$ cat src/rtl/pio_pkg.sv
// Shared constants and bus request type for the input PIO register block.
package pio_pkg;

  localparam logic [1:0] ADDR_DATA    = 2'd0;
  localparam logic [1:0] ADDR_IRQMASK = 2'd1;
  localparam logic [1:0] ADDR_EDGECAP = 2'd2;
  localparam logic [1:0] ADDR_EDGESEL = 2'd3;

  localparam logic EDGE_RISE = 1'b0;
  localparam logic EDGE_FALL = 1'b1;

  typedef struct packed {
    logic [1:0]  addr;
    logic        rd;
    logic        wr;
    logic [31:0] wdata;
  } avs_req_t;

endpackage

$ cat src/rtl/input_debouncer.sv
// One input bit: two-flop synchronizer followed by a hold-time debouncer.
module input_debouncer #(
  parameter int DEBOUNCE_CYCLES = 500000,
  parameter int CNT_W           = 20
) (
  input  logic clk,
  input  logic rst_n,
  input  logic pin,
  output logic q
);

  localparam logic [CNT_W-1:0] TERM = CNT_W'(DEBOUNCE_CYCLES - 1);

  logic [1:0]       sync;
  logic [CNT_W-1:0] cnt;

  // Any sample matching q restarts the hold window from zero.
  always_ff @(posedge clk or negedge rst_n) begin
    if (!rst_n) begin
      sync <= '0;
      cnt  <= '0;
      q    <= 1'b0;
    end else begin
      sync <= {sync[0], pin};
      if (sync[1] == q) begin
        cnt <= '0;
      end else if (cnt == TERM) begin
        q   <= sync[1];
        cnt <= '0;
      end else begin
        cnt <= cnt + CNT_W'(1);
      end
    end
  end

endmodule

$ cat src/rtl/pio_input_capture.sv
// Input PIO: debounced pins, edge capture with per-bit polarity, Avalon-MM
// register file and level interrupt.
module pio_input_capture
  import pio_pkg::*;
#(
  parameter int WIDTH           = 8,
  parameter int DEBOUNCE_CYCLES = 500000,
  parameter int CNT_W           = 20
) (
  input  logic             clk_clk,
  input  logic             reset_reset_n,
  input  logic [WIDTH-1:0] pins_in,
  input  logic [1:0]       avs_address,
  input  logic             avs_read,
  input  logic             avs_write,
  input  logic [31:0]      avs_writedata,
  output logic [31:0]      avs_readdata,
  output logic             irq
);

  avs_req_t         req;
  logic [WIDTH-1:0] q, q_d, rise, fall, qual, w1c;
  logic [WIDTH-1:0] edgecap, irqmask, edgesel;
  logic [31:0]      rd_word;
  logic             unused_wdata;

  assign req = '{addr: avs_address, rd: avs_read, wr: avs_write, wdata: avs_writedata};
  assign unused_wdata = ^req.wdata;

  assign rise = q & ~q_d;
  assign fall = ~q & q_d;

  for (genvar i = 0; i < WIDTH; i++) begin : g_bit
    input_debouncer #(
      .DEBOUNCE_CYCLES(DEBOUNCE_CYCLES),
      .CNT_W          (CNT_W)
    ) u_deb (
      .clk  (clk_clk),
      .rst_n(reset_reset_n),
      .pin  (pins_in[i]),
      .q    (q[i])
    );
    assign qual[i] = ((edgesel[i] == EDGE_RISE) & rise[i]) |
                     ((edgesel[i] == EDGE_FALL) & fall[i]);
  end

  assign w1c = (req.wr && req.addr == ADDR_EDGECAP) ? req.wdata[WIDTH-1:0] : '0;

  always_comb begin
    rd_word = '0;
    case (req.addr)
      ADDR_DATA:    rd_word[WIDTH-1:0] = q;
      ADDR_IRQMASK: rd_word[WIDTH-1:0] = irqmask;
      ADDR_EDGECAP: rd_word[WIDTH-1:0] = edgecap;
      ADDR_EDGESEL: rd_word[WIDTH-1:0] = edgesel;
    endcase
  end

  // Capture is OR'd in after the clear so a same-cycle edge is never lost.
  always_ff @(posedge clk_clk or negedge reset_reset_n) begin
    if (!reset_reset_n) begin
      q_d          <= '0;
      edgecap      <= '0;
      irqmask      <= '0;
      edgesel      <= '0;
      avs_readdata <= '0;
    end else begin
      q_d     <= q;
      edgecap <= (edgecap & ~w1c) | qual;
      if (req.wr && req.addr == ADDR_IRQMASK) irqmask <= req.wdata[WIDTH-1:0];
      if (req.wr && req.addr == ADDR_EDGESEL) edgesel <= req.wdata[WIDTH-1:0];
      if (req.rd) avs_readdata <= rd_word;
    end
  end

  assign irq = |(edgecap & irqmask);

endmodule
$ cat config.mk
export PLATFORM = ihp-sg13g2
export DESIGN_NAME = pio_input_capture
export DESIGN_NICKNAME = d
export VERILOG_FILES = /design/src/rtl/pio_pkg.sv /design/src/rtl/input_debouncer.sv /design/src/rtl/pio_input_capture.sv
export SDC_FILE = /design/constraint.sdc
export NUM_CORES = 1
export LEC_CHECK = 0
export ABC_AREA = 1
export BUFFER_PORTS_ARGS = -buffer_cell sg13g2_buf_2
export CAP_MARGIN = 20
export CORE_UTILIZATION = 30
export CTS_CLUSTER_DIAMETER = 100
export DETAILED_ROUTE_END_ITERATION = 16
export PLACE_DENSITY_LB_ADDON = 0.25
export SLEW_MARGIN = 10
export SYNTH_ARGS = -nofsm -noshare
export SYNTH_HDL_FRONTEND = slang
export SYNTH_SLANG_ARGS = --single-unit
$ cat constraint.sdc
create_clock -name clk_clk -period 1.6 [get_ports clk_clk]
set_input_delay 0.08 -clock clk_clk [delete_from_list [all_inputs] [get_ports clk_clk]]
set_output_delay 0.08 -clock clk_clk [all_outputs]
set_load 0.03 [all_outputs]
==> results of run 1 <==
[per-stage QoR]
stage                     utilization  power [uW]  setup slack, ps
after floorplan                     -        8099           -17.15
after global placement         0.3245        8309           -2.935
after detailed placement       0.3245        8313           0.4365
after CTS                      0.3561       13500            1.475
after global routing           0.3654       13780           -140.3
final                          0.3654       13410            29.98
[registers in the layout, summed over array words and instances, names as in the netlist]
signal,cells
avs_readdata,8
g_bit.u_deb.q,8
g_bit.u_deb.sync,16
g_bit.u_deb.cnt,160
irqmask,8
edgesel,8
edgecap,8
q_d,8
[metal layers]
layer / GRT usage / part of all wire / vias up / routed length, um
Metal5: 0 / 0.000069 / - / 2
Metal4: 0 / 0.0063 / 2 / 183
Metal3: 0.07726 / 0.43 / 34 / 12460
Metal2: 0.1168 / 0.56 / 3298 / 16270
Metal1: - / - / 4192 / -
[cell families (layout without fill, tap and decap cells)]
family / count (synthesis) / count (layout) / synth area share
buffers and inverters: 201 / 397 / 0.06457
AO/OA/AOI/OAI: 71 / 71 / 0.03916
AND/OR/NAND/NOR: 595 / 595 / 0.2829
XOR/XNOR: 9 / 9 / 0.007142
multiplexers: 6 / 6 / 0.005951
other: 1 / 24 / 0.0003968
flip-flops: 224 / 224 / 0.5999
[cell type report]
class / instances / area, sq um / area share
flip-flops and latches: 224 / 11000 / 0.5054
multi-input cells: 681 / 6369 / 0.2926
clock buffers: 43 / 1733 / 0.07960
repair buffers: 192 / 1586 / 0.07285
inverters: 162 / 905.4 / 0.04159
tie cells: 24 / 174.2 / 0.008002
[cell usage in the layout (no fill, tap or decap), types with 6 or more instances in the layout]
cell type,instances
sg13g2_nor2b_2,16
sg13g2_buf_16,33
sg13g2_buf_1,138
sg13g2_nand2_2,25
sg13g2_buf_8,12
sg13g2_nand4_1,22
sg13g2_inv_1,155
sg13g2_nand2b_1,6
sg13g2_dfrbpq_1,209
sg13g2_nor4_1,15
sg13g2_nor2b_1,24
sg13g2_a221oi_1,10
sg13g2_inv_2,6
sg13g2_tielo,24
sg13g2_dfrbpq_2,15
sg13g2_nor3_2,30
sg13g2_buf_2,43
sg13g2_a22oi_1,8
sg13g2_mux2_1,6
sg13g2_nor2_2,15
sg13g2_nand3_1,23
sg13g2_nor3_1,142
sg13g2_a21oi_1,22
sg13g2_nor2_1,175
sg13g2_xor2_1,8
sg13g2_dlygate4sd3_1,9
sg13g2_nand2_1,89
sg13g2_o21ai_1,28
[power by group]
group          internal (uW)  total, uW  switching [uW]
clock                   3450       5130            1680
combinational            143        433             290
sequential              7760       7840            75.8
[repair_timing]
action,in CTS,in global routing
endpoints found under the setup margin,1,43
setup buffers,0,39
pin swaps,0,40
resized for setup,2,74
hold buffers,9,0
hold endpoints to repair,9,0
[worst max path at each step]
stage | startpoint | to | slack (ps)
after floorplan | g_bit[2].u_deb.cnt[2] | g_bit[2].u_deb.cnt[18] | -20
after global placement | g_bit[3].u_deb.cnt[1] | g_bit[3].u_deb.cnt[18] | -3
after detailed placement | g_bit[3].u_deb.cnt[2] | g_bit[3].u_deb.cnt[18] | 0.4
after CTS | g_bit[1].u_deb.cnt[1] | g_bit[1].u_deb.cnt[19] | 1
after global routing | g_bit[6].u_deb.cnt[0] | g_bit[6].u_deb.cnt[19] | -140
final | g_bit[5].u_deb.cnt[0] | g_bit[5].u_deb.cnt[16] | 30
[worst register-to-register path, stage by stage, from the launching register on]
cell             delay, ps
sg13g2_dfrbpq_2        190
sg13g2_nand3_1         120
sg13g2_nor2b_2          90
sg13g2_nand2_2          80
sg13g2_nor2b_2          70
sg13g2_nand2_2          60
sg13g2_nor2_2           70
sg13g2_nand2_2          60
sg13g2_nor4_2          170
sg13g2_nand2_2         100
sg13g2_nor3_2          140
sg13g2_buf_2           120
sg13g2_nand2b_1         70
sg13g2_and3_1          100
==> metrics.json, run 1 <==
{
  "setup-violations-final": {"value": 0},
  "drt_wl_total": {"value": 28920, "unit": "um"},
  "grt_pass1_wl": {"value": 46600, "unit": "um"},
  "port_buffers": {"value": 30},
  "largest_voltage_drop_on_the_vdd_net": {"value": 13.36, "unit": "mV"},
  "outcome": {"value": "complete, no violations"},
  "synth.most_common_cell": {"value": "sg13g2_dfrbpq_1"},
  "postSynthRegisterBits": {"value": 224},
  "timing.max_cap.violations": {"value": 0},
  "fin_nets": {"value": 1369},
  "clk_pin_slew": {"value": 20, "unit": "ps"},
  "post_synth.cell_area_avg": {"value": 16.52, "unit": "sq um"},
  "grt_overflow": {"value": 0},
  "syn-instance-count": {"value": 1107},
  "initial_util": {"value": 0.3071},
  "antenna_nets_post_route": {"value": 0},
  "dpl-instance-area": {"value": 19330, "unit": "sq um"},
  "max_slew_margin": {"value": 0.8332},
  "max_fanout_violation_count": {"value": 0},
  "hold-worst-slack": {"value": 27.17, "unit": "ps"},
  "worst_slew_pin_slew": {"value": 418.1, "unit": "ps"},
  "post_route_drc_violation_count": {"value": 0},
  "dp_hpwl": {"value": 21290, "unit": "um"},
  "detailed_router_iteration_count_before_antenna_repair": {"value": 4},
  "core-area": {"value": 59570, "unit": "sq um"},
  "ys_warn_count": {"value": 1},
  "most_used_cell_cp": {"value": "sg13g2_nand2_2"},
  "cts-root-buf": {"value": "sg13g2_buf_8"},
  "fin_crit": {"value": 1570, "unit": "ps"},
  "min_path_type": {"value": "in2async"},
  "die_x": {"value": 281.9, "unit": "um"},
  "fillers": {"value": 3820},
  "crit_chain": {"value": "nand3_1, nor2b_2, nand2_2, nor2b_2, nand2_2, nor2_2, nand2_2, nor4_2, nand2_2, nor3_2, buf_2, nand2b_1, and3_1"},
  "area_fraction_of_the_dominant_cell_type_after_synthesis": {"value": 0.5999},
  "layout-area-overhead-vs-synth": {"value": 18.99, "unit": "%"},
  "grt_max_degree": {"value": 9},
  "cts_tree": {"value": "built"},
  "insertedDiodeCount": {"value": 0},
  "global_route.usage.total": {"value": 0.04756},
  "crit_path_max_fanout": {"value": 4},
  "rsz_0062_raised_after_global_routing": {"value": "yes"},
  "critPathCaptureType": {"value": "flip-flop"},
  "fraction_of_layout_instances_using_a_drive_strength_above_1": {"value": 0.1531},
  "n_tap_cell": {"value": 0},
  "top_level_port_count": {"value": 79},
  "worstReg2RegStart": {"value": "g_bit[5].u_deb.cnt[0]"},
  "finalCritPeriodShare": {"value": 0.9813},
  "r2r_end": {"value": "g_bit[5].u_deb.cnt[16]"},
  "die_area": {"value": 79490, "unit": "sq um"},
  "synth_ff_type": {"value": "sg13g2_dfrbpq_1"},
  "power_leakage": {"value": 2.462, "unit": "uW"},
  "cts.sink_count": {"value": 224},
  "yosysSeqAreaShare": {"value": 0.5999},
  "path_delay_family": {"value": "simple AND/OR/NAND/NOR gates"},
  "fin_setup_tns": {"value": 0, "unit": "ps"},
  "htree_levels": {"value": 3},
  "final_cell_area": {"value": 21770, "unit": "sq um"},
  "ctsLongestPathBuffers": {"value": 3},
  "cpPeakStageDelay": {"value": 190, "unit": "ps"},
  "synth.area.top_cells": {"value": "sg13g2_dfrbpq_1 60%, sg13g2_nor3_1 7.7%, sg13g2_nor2_1 7.3%"},
  "drv_slew": {"value": 0},
  "dr_total_vias": {"value": 7526},
  "worstSetupPathType": {"value": "reg2reg"},
  "avgViaCountPerCell": {"value": 5.676},
  "placement_rows": {"value": 64},
  "required_arrival_time_at_the_worst_endpoint": {"value": 1770, "unit": "ps"},
  "reg2regPathDepth": {"value": 13},
  "synth_top_cells_by_count": {"value": "224 x sg13g2_dfrbpq_1, 184 x sg13g2_nor2_1, 159 x sg13g2_inv_1"},
  "dp.cells": {"value": 1236},
  "avgRoutedWirePerCell": {"value": 21.81, "unit": "um"},
  "timing.final.hold_violations": {"value": 0},
  "timing.critical_path.arrival": {"value": 1740, "unit": "ps"},
  "critical_path_startpoint_category": {"value": "flip-flop"},
  "synth_cell_type_count": {"value": 33},
  "p_per_area": {"value": 615.9, "unit": "nW/um^2"},
  "clock.fmax": {"value": 636.9, "unit": "MHz"},
  "critical_path.slowest_cell": {"value": "sg13g2_dfrbpq_2"},
  "fin_cells": {"value": 1326},
  "antenna_found_initial": {"value": 0},
  "worst-path-stages": {"value": 13},
  "grt_pass1_vias": {"value": 7820},
  "clock_skew": {"value": 6.815, "unit": "ps"},
  "die_y": {"value": 281.9, "unit": "um"},
  "reg2reg_setup_slack": {"value": 30, "unit": "ps"},
  "dr.first_iter.drc_count": {"value": 269},
  "gp_routability_congestion": {"value": 0.4550},
  "critical_path_buf_inv_count": {"value": 1},
  "clock_latency": {"value": 290, "unit": "ps"},
  "tritoncts.num_buffers": {"value": 38},
  "yosys.area.top_type": {"value": "sg13g2_dfrbpq_1"},
  "syn-cell-area": {"value": 18290, "unit": "sq um"}
}
Note: power is estimated with default switching activity, not from simulation.
==> inputs of run 2 (changes only) <==
Settings changed: CELL_PAD_IN_SITES_DETAIL_PLACEMENT set to 0, CELL_PAD_IN_SITES_GLOBAL_PLACEMENT set to 1.
==> metrics.json, run 2 (synthesis gave the netlist of run 1 again) <==
{
  "initial_util": {"value": 0.3071, "change": "unchanged"},
  "required_arrival_time_at_the_worst_endpoint": {"value": 1790, "unit": "ps", "change": "+20 ps"},
  "layout-area-overhead-vs-synth": {"value": 17.97, "unit": "%"},
  "dr_total_vias": {"value": 7644, "change": "+1.6%"},
  "die_x": {"value": 281.9, "unit": "um", "change": "unchanged"},
  "cts-root-buf": {"value": "sg13g2_buf_8"},
  "holdCritStartpoint": {"value": "avs_writedata[3]"},
  "top_regs": {"value": "g_bit.u_deb.cnt x160, g_bit.u_deb.sync x16"},
  "finalCritPeriodShare": {"value": 0.9791, "change": "-0.002119"},
  "dp_hpwl": {"value": 22000, "unit": "um", "change": "+3.3%"},
  "timing.max_cap.violations": {"value": 0, "change": "unchanged"},
  "fin_crit": {"value": 1567, "unit": "ps", "change": "-3.390 ps"},
  "min_path_type": {"value": "in2reg"},
  "power_leakage": {"value": 2.462, "unit": "uW", "change": "about the same"},
  "drv_slew": {"value": 0, "change": "unchanged"},
  "clock_skew": {"value": 7.427, "unit": "ps", "change": "+0.6117 ps"},
  "dpl-instance-area": {"value": 19410, "unit": "sq um", "change": "+0.42%"},
  "placement_rows": {"value": 64, "change": "unchanged"},
  "crit_path_max_fanout": {"value": 4, "change": "unchanged"},
  "worst_slew_pin_slew": {"value": 364.9, "unit": "ps", "change": "-53.22 ps"},
  "grt_max_degree": {"value": 9, "change": "unchanged"},
  "post-route-util": {"value": 0.3623, "change": "-0.003137"},
  "reg2reg_setup_slack": {"value": 30, "unit": "ps", "change": "about the same"},
  "internal_power_summed_over_all_cells": {"value": 10660, "unit": "uW", "change": "-6.1%"},
  "worstSetupPathType": {"value": "reg2reg"},
  "max_fanout_violation_count": {"value": 0, "change": "unchanged"},
  "max_slew_margin": {"value": 0.8545, "change": "+0.02122"},
  "grt_pass1_wl": {"value": 47820, "unit": "um", "change": "+2.6%"},
  "global_route.usage.total": {"value": 0.04836, "change": "+0.0008082"},
  "power.clock.fraction": {"value": 0.344, "change": "-0.039"},
  "top_level_port_count": {"value": 79, "change": "unchanged"},
  "antenna_nets_post_route": {"value": 0, "change": "unchanged"},
  "r2r_end": {"value": "g_bit[5].u_deb.cnt[16]"},
  "final_cell_area": {"value": 21580, "unit": "sq um", "change": "-0.86%"},
  "comb_power_share": {"value": 0.035, "change": "+0.003"},
  "clock.fmax": {"value": 638.3, "unit": "MHz", "change": "+0.22%"},
  "timing.final.hold_violations": {"value": 0, "change": "unchanged"},
  "hold-worst-slack": {"value": 13.81, "unit": "ps", "change": "-13.37 ps"},
  "hold_depth": {"value": 3},
  "cts_tree": {"value": "built"},
  "timing.critical_path.arrival": {"value": 1750, "unit": "ps", "change": "about the same"},
  "ctsLongestPathBuffers": {"value": 3, "change": "unchanged"},
  "reg2regPathDepth": {"value": 13, "change": "unchanged"},
  "grt_overflow": {"value": 0, "change": "unchanged"},
  "largest_voltage_drop_on_the_vdd_net": {"value": 10.12, "unit": "mV", "change": "-24%"},
  "switchingPower": {"value": 1941, "unit": "uW", "change": "-5.3%"},
  "htree_levels": {"value": 2, "change": "-1"},
  "n_tap_cell": {"value": 0, "change": "unchanged"},
  "insertedDiodeCount": {"value": 0, "change": "unchanged"},
  "post-layout-total-power": {"value": 12610, "unit": "uW", "change": "-6.0%"},
  "gp_routability_congestion": {"value": 0.4540, "change": "-0.22%"},
  "port_buffers": {"value": 30, "change": "unchanged"},
  "cts.sink_count": {"value": 224, "change": "unchanged"},
  "die_area": {"value": 79490, "unit": "sq um", "change": "unchanged"},
  "final_common_cell": {"value": "sg13g2_dfrbpq_1"},
  "drt_wl_total": {"value": 29850, "unit": "um", "change": "+3.2%"},
  "p_per_area": {"value": 584.1, "unit": "nW/um^2", "change": "-5.2%"},
  "detailed_router_iteration_count_before_antenna_repair": {"value": 4, "change": "unchanged"},
  "antenna_found_initial": {"value": 0, "change": "unchanged"},
  "dr.first_iter.drc_count": {"value": 195, "change": "-28%"},
  "outcome": {"value": "complete, no violations"},
  "power.sequential.fraction": {"value": 0.621, "change": "+0.036"},
  "largest_register_ffs": {"value": 160, "change": "unchanged"},
  "critPathCaptureType": {"value": "flip-flop"},
  "tritoncts.num_buffers": {"value": 33, "change": "-13%"},
  "layout_common_cells": {"value": "214 x sg13g2_dfrbpq_1, 171 x sg13g2_nor2_1, 161 x sg13g2_buf_1, 153 x sg13g2_inv_1, 146 x sg13g2_nor3_1"},
  "power.share.switching": {"value": 0.1540, "change": "+0.001085"},
  "hold-path-endpoint": {"value": "edgesel[3]"},
  "critical_path_startpoint_category": {"value": "flip-flop"},
  "die_y": {"value": 281.9, "unit": "um", "change": "unchanged"},
  "core-area": {"value": 59570, "unit": "sq um", "change": "unchanged"},
  "worstReg2RegStart": {"value": "g_bit[5].u_deb.cnt[0]"},
  "post_route_drc_violation_count": {"value": 0, "change": "unchanged"},
  "avgRoutedWirePerCell": {"value": 22.31, "unit": "um", "change": "+2.3%"},
  "avgViaCountPerCell": {"value": 5.713, "change": "+0.66%"},
  "rsz_0062_raised_after_global_routing": {"value": "yes"},
  "fin_nets": {"value": 1386, "change": "+1.2%"},
  "clk_pin_slew": {"value": 30, "unit": "ps", "change": "about the same"},
  "clock_latency": {"value": 300, "unit": "ps", "change": "about the same"},
  "fraction_of_layout_instances_using_a_drive_strength_above_1": {"value": 0.1398, "change": "-0.01333"},
  "grt_pass1_vias": {"value": 8024, "change": "+2.6%"},
  "setup-violations-final": {"value": 0, "change": "unchanged"},
  "top_register": {"value": "g_bit.u_deb.cnt"}
}
run 2: changes by cell type in the layout (fill, tap and decap cells not counted), sizes merged:
cell	before	now
dlygate4sd3	9	10
buf	226	237
run 2: stage by stage:
step                setup WS [ps]  setup TNS (ps)  instances
floorplan                  -17.15          -17.15       1130
global placement            29.54               0       1249
detailed placement          1.548               0       1249
CTS                         4.242               0       1292
global route               -125.3           -1749       1338
finish                      33.37               0       1338
run 2: power groups by stage:
stage               combinational (uW)  sequential [uW]  clock, uW
floorplan                          203             7900          0
global placement                   422             7890          0
detailed placement                 424             7890          0
CTS                                441             7830       4440
global route                       497             7840       4620
finish                             439             7830       4330
run 2: layer usage:
layer   up-vias  routed length, um  global-route usage
Metal5        -                  0                   0
Metal4        0                347           0.0003767
Metal3       53              13170             0.08030
Metal2     3367              16340              0.1163
Metal1     4224                  -                   -
run 2: cell type report:
class	count	area, sq um
timing repair buffer	214	1762
sequential	224	10990
tie	24	174.2
fill	3833	37990
multi-input combinational	681	6352
clock buffer	33	1388
inverter	162	912.6
run 2: repair_timing:
item	CTS	global route
setup endpoints to repair	0	40
hold buffers	10	0
setup buffers	0	46
hold endpoints to repair	11	0
gates resized for setup	0	73
run 2: worst max-delay path, cell delays in order, from the launching register on:
cell             delay [ps]
sg13g2_dfrbpq_2         190
sg13g2_nand3_1          110
sg13g2_nor2b_1          120
sg13g2_nand2_2           80
sg13g2_nor2b_2           60
sg13g2_nand2_2           60
sg13g2_nor2_2            80
sg13g2_nand2_2           60
sg13g2_nor4_2           180
sg13g2_nand2_2          110
sg13g2_nor3_2           120
sg13g2_buf_2            120
sg13g2_nand2b_1          70
sg13g2_and3_1           100
run 2: worst max path at each step:
stage               slack (ps)                   from  depth (start not counted)                      to
finish                      30  g_bit[5].u_deb.cnt[0]                         13  g_bit[5].u_deb.cnt[16]
global route              -130  g_bit[5].u_deb.cnt[0]                         14  g_bit[5].u_deb.cnt[18]
CTS                          4  g_bit[3].u_deb.cnt[2]                         16  g_bit[3].u_deb.cnt[15]
detailed placement           2  g_bit[3].u_deb.cnt[2]                         15  g_bit[3].u_deb.cnt[18]
global placement            30  g_bit[3].u_deb.cnt[2]                         16  g_bit[3].u_deb.cnt[15]
floorplan                  -20  g_bit[2].u_deb.cnt[2]                         12  g_bit[2].u_deb.cnt[18]
==> inputs of run 3 (changes only) <==
Settings changed: PLACE_DENSITY set to 0.65, PLACE_DENSITY_LB_ADDON 0.25 to not set.
Clock period 1.6 ns to 2 ns, I/O delays scaled along.
==> metrics.json, run 3 (synthesis gave the netlist of run 1 again) <==
{
  "timing.max_cap.violations": {"value": 0, "change": "unchanged"},
  "clk_pin_slew": {"value": 30, "unit": "ps", "change": "about the same"},
  "fin_crit": {"value": 1785, "unit": "ps", "change": "+218.3 ps"},
  "sequential_cell_area": {"value": 10970, "unit": "sq um", "change": "-0.16%"},
  "tritoncts.num_buffers": {"value": 33, "change": "unchanged"},
  "largest_voltage_drop_on_the_vdd_net": {"value": 8.645, "unit": "mV", "change": "-15%"},
  "worst_slew_pin_slew": {"value": 358.8, "unit": "ps", "change": "-6.089 ps"},
  "grt_pass1_vias": {"value": 7515, "change": "-6.3%"},
  "layout-area-overhead-vs-synth": {"value": 12.84, "unit": "%"},
  "final_common_cell": {"value": "sg13g2_dfrbpq_1"},
  "port_buffers": {"value": 30, "change": "unchanged"},
  "comb_power_share": {"value": 0.034, "change": "about the same"},
  "timing.final.hold_violations": {"value": 0, "change": "unchanged"},
  "critPathCaptureType": {"value": "flip-flop"},
  "cts-root-buf": {"value": "sg13g2_buf_8"},
  "clock_latency": {"value": 300, "unit": "ps", "change": "about the same"},
  "power.share.switching": {"value": 0.1505, "change": "-0.003443"},
  "die_x": {"value": 281.9, "unit": "um", "change": "unchanged"},
  "max_slew_margin": {"value": 0.8569, "change": "+0.002428"},
  "grt_overflow": {"value": 0, "change": "unchanged"},
  "dp_hpwl": {"value": 21230, "unit": "um", "change": "-3.5%"},
  "top_regs": {"value": "g_bit.u_deb.cnt x160, g_bit.u_deb.sync x16"},
  "fin_setup_tns": {"value": 0, "unit": "ps", "change": "unchanged"},
  "worstReg2RegStart": {"value": "g_bit[6].u_deb.cnt[0]"},
  "power.clock.fraction": {"value": 0.342, "change": "-0.002"},
  "global_route.usage.total": {"value": 0.04644, "change": "-0.001925"},
  "drt_wl_total": {"value": 28360, "unit": "um", "change": "-5.0%"},
  "switchingPower": {"value": 1510, "unit": "uW", "change": "-22%"},
  "cts.sink_count": {"value": 224, "change": "unchanged"},
  "avgViaCountPerCell": {"value": 5.825, "change": "+2.0%"},
  "drv_slew": {"value": 0, "change": "unchanged"},
  "dr_total_vias": {"value": 7269, "change": "-4.9%"},
  "p_per_area": {"value": 485.9, "unit": "nW/um^2", "change": "-17%"},
  "power_leakage": {"value": 2.522, "unit": "uW", "change": "+2.4%"},
  "worstSetupPathType": {"value": "reg2reg"},
  "dr.first_iter.drc_count": {"value": 217, "change": "+11%"},
  "routedLengthmetal2": {"value": 15910, "unit": "um", "change": "-2.6%"},
  "clock.fmax": {"value": 560.3, "unit": "MHz", "change": "-12%"},
  "metal3RoutedLength": {"value": 12140, "unit": "um", "change": "-7.8%"},
  "detailed_router_iteration_count_before_antenna_repair": {"value": 4, "change": "unchanged"},
  "antenna_nets_post_route": {"value": 0, "change": "unchanged"},
  "min_path_type": {"value": "in2reg"},
  "fin_cells": {"value": 1248, "change": "-6.7%"},
  "setup-violations-final": {"value": 0, "change": "unchanged"},
  "final_cell_area": {"value": 20640, "unit": "sq um", "change": "-4.3%"},
  "hold-path-endpoint": {"value": "edgesel[7]"},
  "initial_util": {"value": 0.3071, "change": "unchanged"},
  "post_route_drc_violation_count": {"value": 0, "change": "unchanged"},
  "critical_path_startpoint_category": {"value": "flip-flop"},
  "htree_levels": {"value": 2, "change": "unchanged"},
  "dpl-instance-area": {"value": 19000, "unit": "sq um", "change": "-2.1%"},
  "max_fanout_violation_count": {"value": 0, "change": "unchanged"},
  "timing.critical_path.arrival": {"value": 1960, "unit": "ps", "change": "+210 ps"},
  "outcome": {"value": "complete, no violations"},
  "power.sequential.fraction": {"value": 0.625, "change": "+0.004"},
  "finalWorstSetupSlack": {"value": 215.1, "unit": "ps", "change": "+181.7 ps"},
  "fillers": {"value": 3827, "change": "-0.16%"},
  "rsz_0062_raised_after_global_routing": {"value": "no"},
  "fin_nets": {"value": 1296, "change": "-6.5%"},
  "die_y": {"value": 281.9, "unit": "um", "change": "unchanged"},
  "clock_skew": {"value": 7.495, "unit": "ps", "change": "+0.06881 ps"},
  "die_area": {"value": 79490, "unit": "sq um", "change": "unchanged"},
  "required_arrival_time_at_the_worst_endpoint": {"value": 2180, "unit": "ps", "change": "+390 ps"},
  "largest_register_ffs": {"value": 160, "change": "unchanged"},
  "dp.cells": {"value": 1193, "change": "-4.5%"},
  "layout_common_cells": {"value": "224 x sg13g2_dfrbpq_1, 181 x sg13g2_nor2_1, 159 x sg13g2_inv_1, 156 x sg13g2_nor3_1, 104 x sg13g2_nand2_1"},
  "holdCritStartpoint": {"value": "avs_writedata[7]"},
  "core-area": {"value": 59570, "unit": "sq um", "change": "unchanged"},
  "ctsLongestPathBuffers": {"value": 3, "change": "unchanged"},
  "finalCritPeriodShare": {"value": 0.8925, "change": "-0.08669"},
  "multi_input_logic_area": {"value": 6156, "unit": "sq um", "change": "-3.1%"},
  "gp_routability_congestion": {"value": 0.4588, "change": "+1.1%"},
  "crit_path_max_fanout": {"value": 4, "change": "unchanged"},
  "reg2reg_setup_slack": {"value": 220, "unit": "ps", "change": "+180 ps"},
  "routed-wl-metal4": {"value": 264, "unit": "um", "change": "-24%"},
  "r2r_end": {"value": "g_bit[6].u_deb.cnt[18]"},
  "grt_pass1_wl": {"value": 45780, "unit": "um", "change": "-4.2%"},
  "dp_worst_setup_slack": {"value": 187.1, "unit": "ps", "change": "+185.5 ps"},
  "grt_max_degree": {"value": 9, "change": "unchanged"},
  "hold-worst-slack": {"value": 37.24, "unit": "ps", "change": "+23.44 ps"},
  "cts_tree": {"value": "built"},
  "fraction_of_layout_instances_using_a_drive_strength_above_1": {"value": 0.09455, "change": "-0.04521"},
  "n_tap_cell": {"value": 0, "change": "unchanged"},
  "antenna_found_initial": {"value": 0, "change": "unchanged"},
  "top_level_port_count": {"value": 79, "change": "unchanged"},
  "insertedDiodeCount": {"value": 0, "change": "unchanged"},
  "placement_rows": {"value": 64, "change": "unchanged"},
  "top_register": {"value": "g_bit.u_deb.cnt"},
  "internal_power_summed_over_all_cells": {"value": 8518, "unit": "uW", "change": "-20%"},
  "avgRoutedWirePerCell": {"value": 22.72, "unit": "um", "change": "+1.8%"},
  "hold_depth": {"value": 3, "change": "unchanged"},
  "reg2regPathDepth": {"value": 11, "change": "-2"}
}
-- run 3: power groups by stage --
stage	logic [uW]	registers (uW)	clock network, uW
after CTS	346	6270	3510
after global routing	382	6270	3660
after global placement	332	6310	0
after detailed placement	335	6320	0
after floorplan	162	6320	0
final	339	6260	3430
-- run 3: layout make-up --
class | instances | share of cell area
multi-input cells | 681 | 0.2982
tie cells | 24 | 0.008438
flip-flops and latches | 224 | 0.5316
repair buffers | 124 | 0.05098
inverters | 162 | 0.04351
clock buffers | 33 | 0.06724
-- run 3: layer usage --
layer   vias to the layer above  track usage  part of all wire
Metal2                     3183       0.1146              0.56
Metal5                        -            0            0.0016
Metal1                     4038            -                 -
Metal3                       44      0.07507              0.43
Metal4                        4            0            0.0093
-- run 3: how the worst max path moves through the flow --
stage | slack, ps | end | from | depth (start not counted)
2_1_floorplan | 380 | g_bit[2].u_deb.cnt[18] | g_bit[2].u_deb.cnt[2] | 12
3_3_place_gp | 220 | g_bit[7].u_deb.cnt[19] | g_bit[7].u_deb.cnt[0] | 12
3_5_place_dp | 190 | g_bit[3].u_deb.cnt[18] | g_bit[3].u_deb.cnt[0] | 15
4_1_cts | 180 | g_bit[4].u_deb.cnt[18] | g_bit[4].u_deb.cnt[0] | 14
5_1_grt | 3 | g_bit[6].u_deb.cnt[18] | g_bit[6].u_deb.cnt[0] | 11
6_report | 220 | g_bit[6].u_deb.cnt[18] | g_bit[6].u_deb.cnt[0] | 11
-- run 3: critical path: stages (launching register included) --
cell and delay, ps:
sg13g2_dfrbpq_1 210, sg13g2_nand3_1 160, sg13g2_nor3_2 160, sg13g2_nand4_1 190
sg13g2_nor3_2 180, sg13g2_nand4_1 190, sg13g2_nor3_2 180, sg13g2_nand2_1 100
sg13g2_nor2b_1 110, sg13g2_and2_1 120, sg13g2_nor2_1 40, sg13g2_nor2_1 40
-- run 3: what timing repair did --
| item | CTS | global route |
|---|---|---|
| endpoints found under the hold margin | 8 | 0 |
| setup endpoints to repair | 0 | 13 |
| setup buffers | 0 | 14 |
| hold buffers | 8 | 0 |
| gates resized for setup | 0 | 7 |
-- run 3: per-stage QoR --
stage,total power [uW],utilization
after floorplan,6480,-
after global placement,6646,0.3189
final,10030,0.3465
after detailed placement,6651,0.3189
after global routing,10310,0.3465
after CTS,10120,0.3444
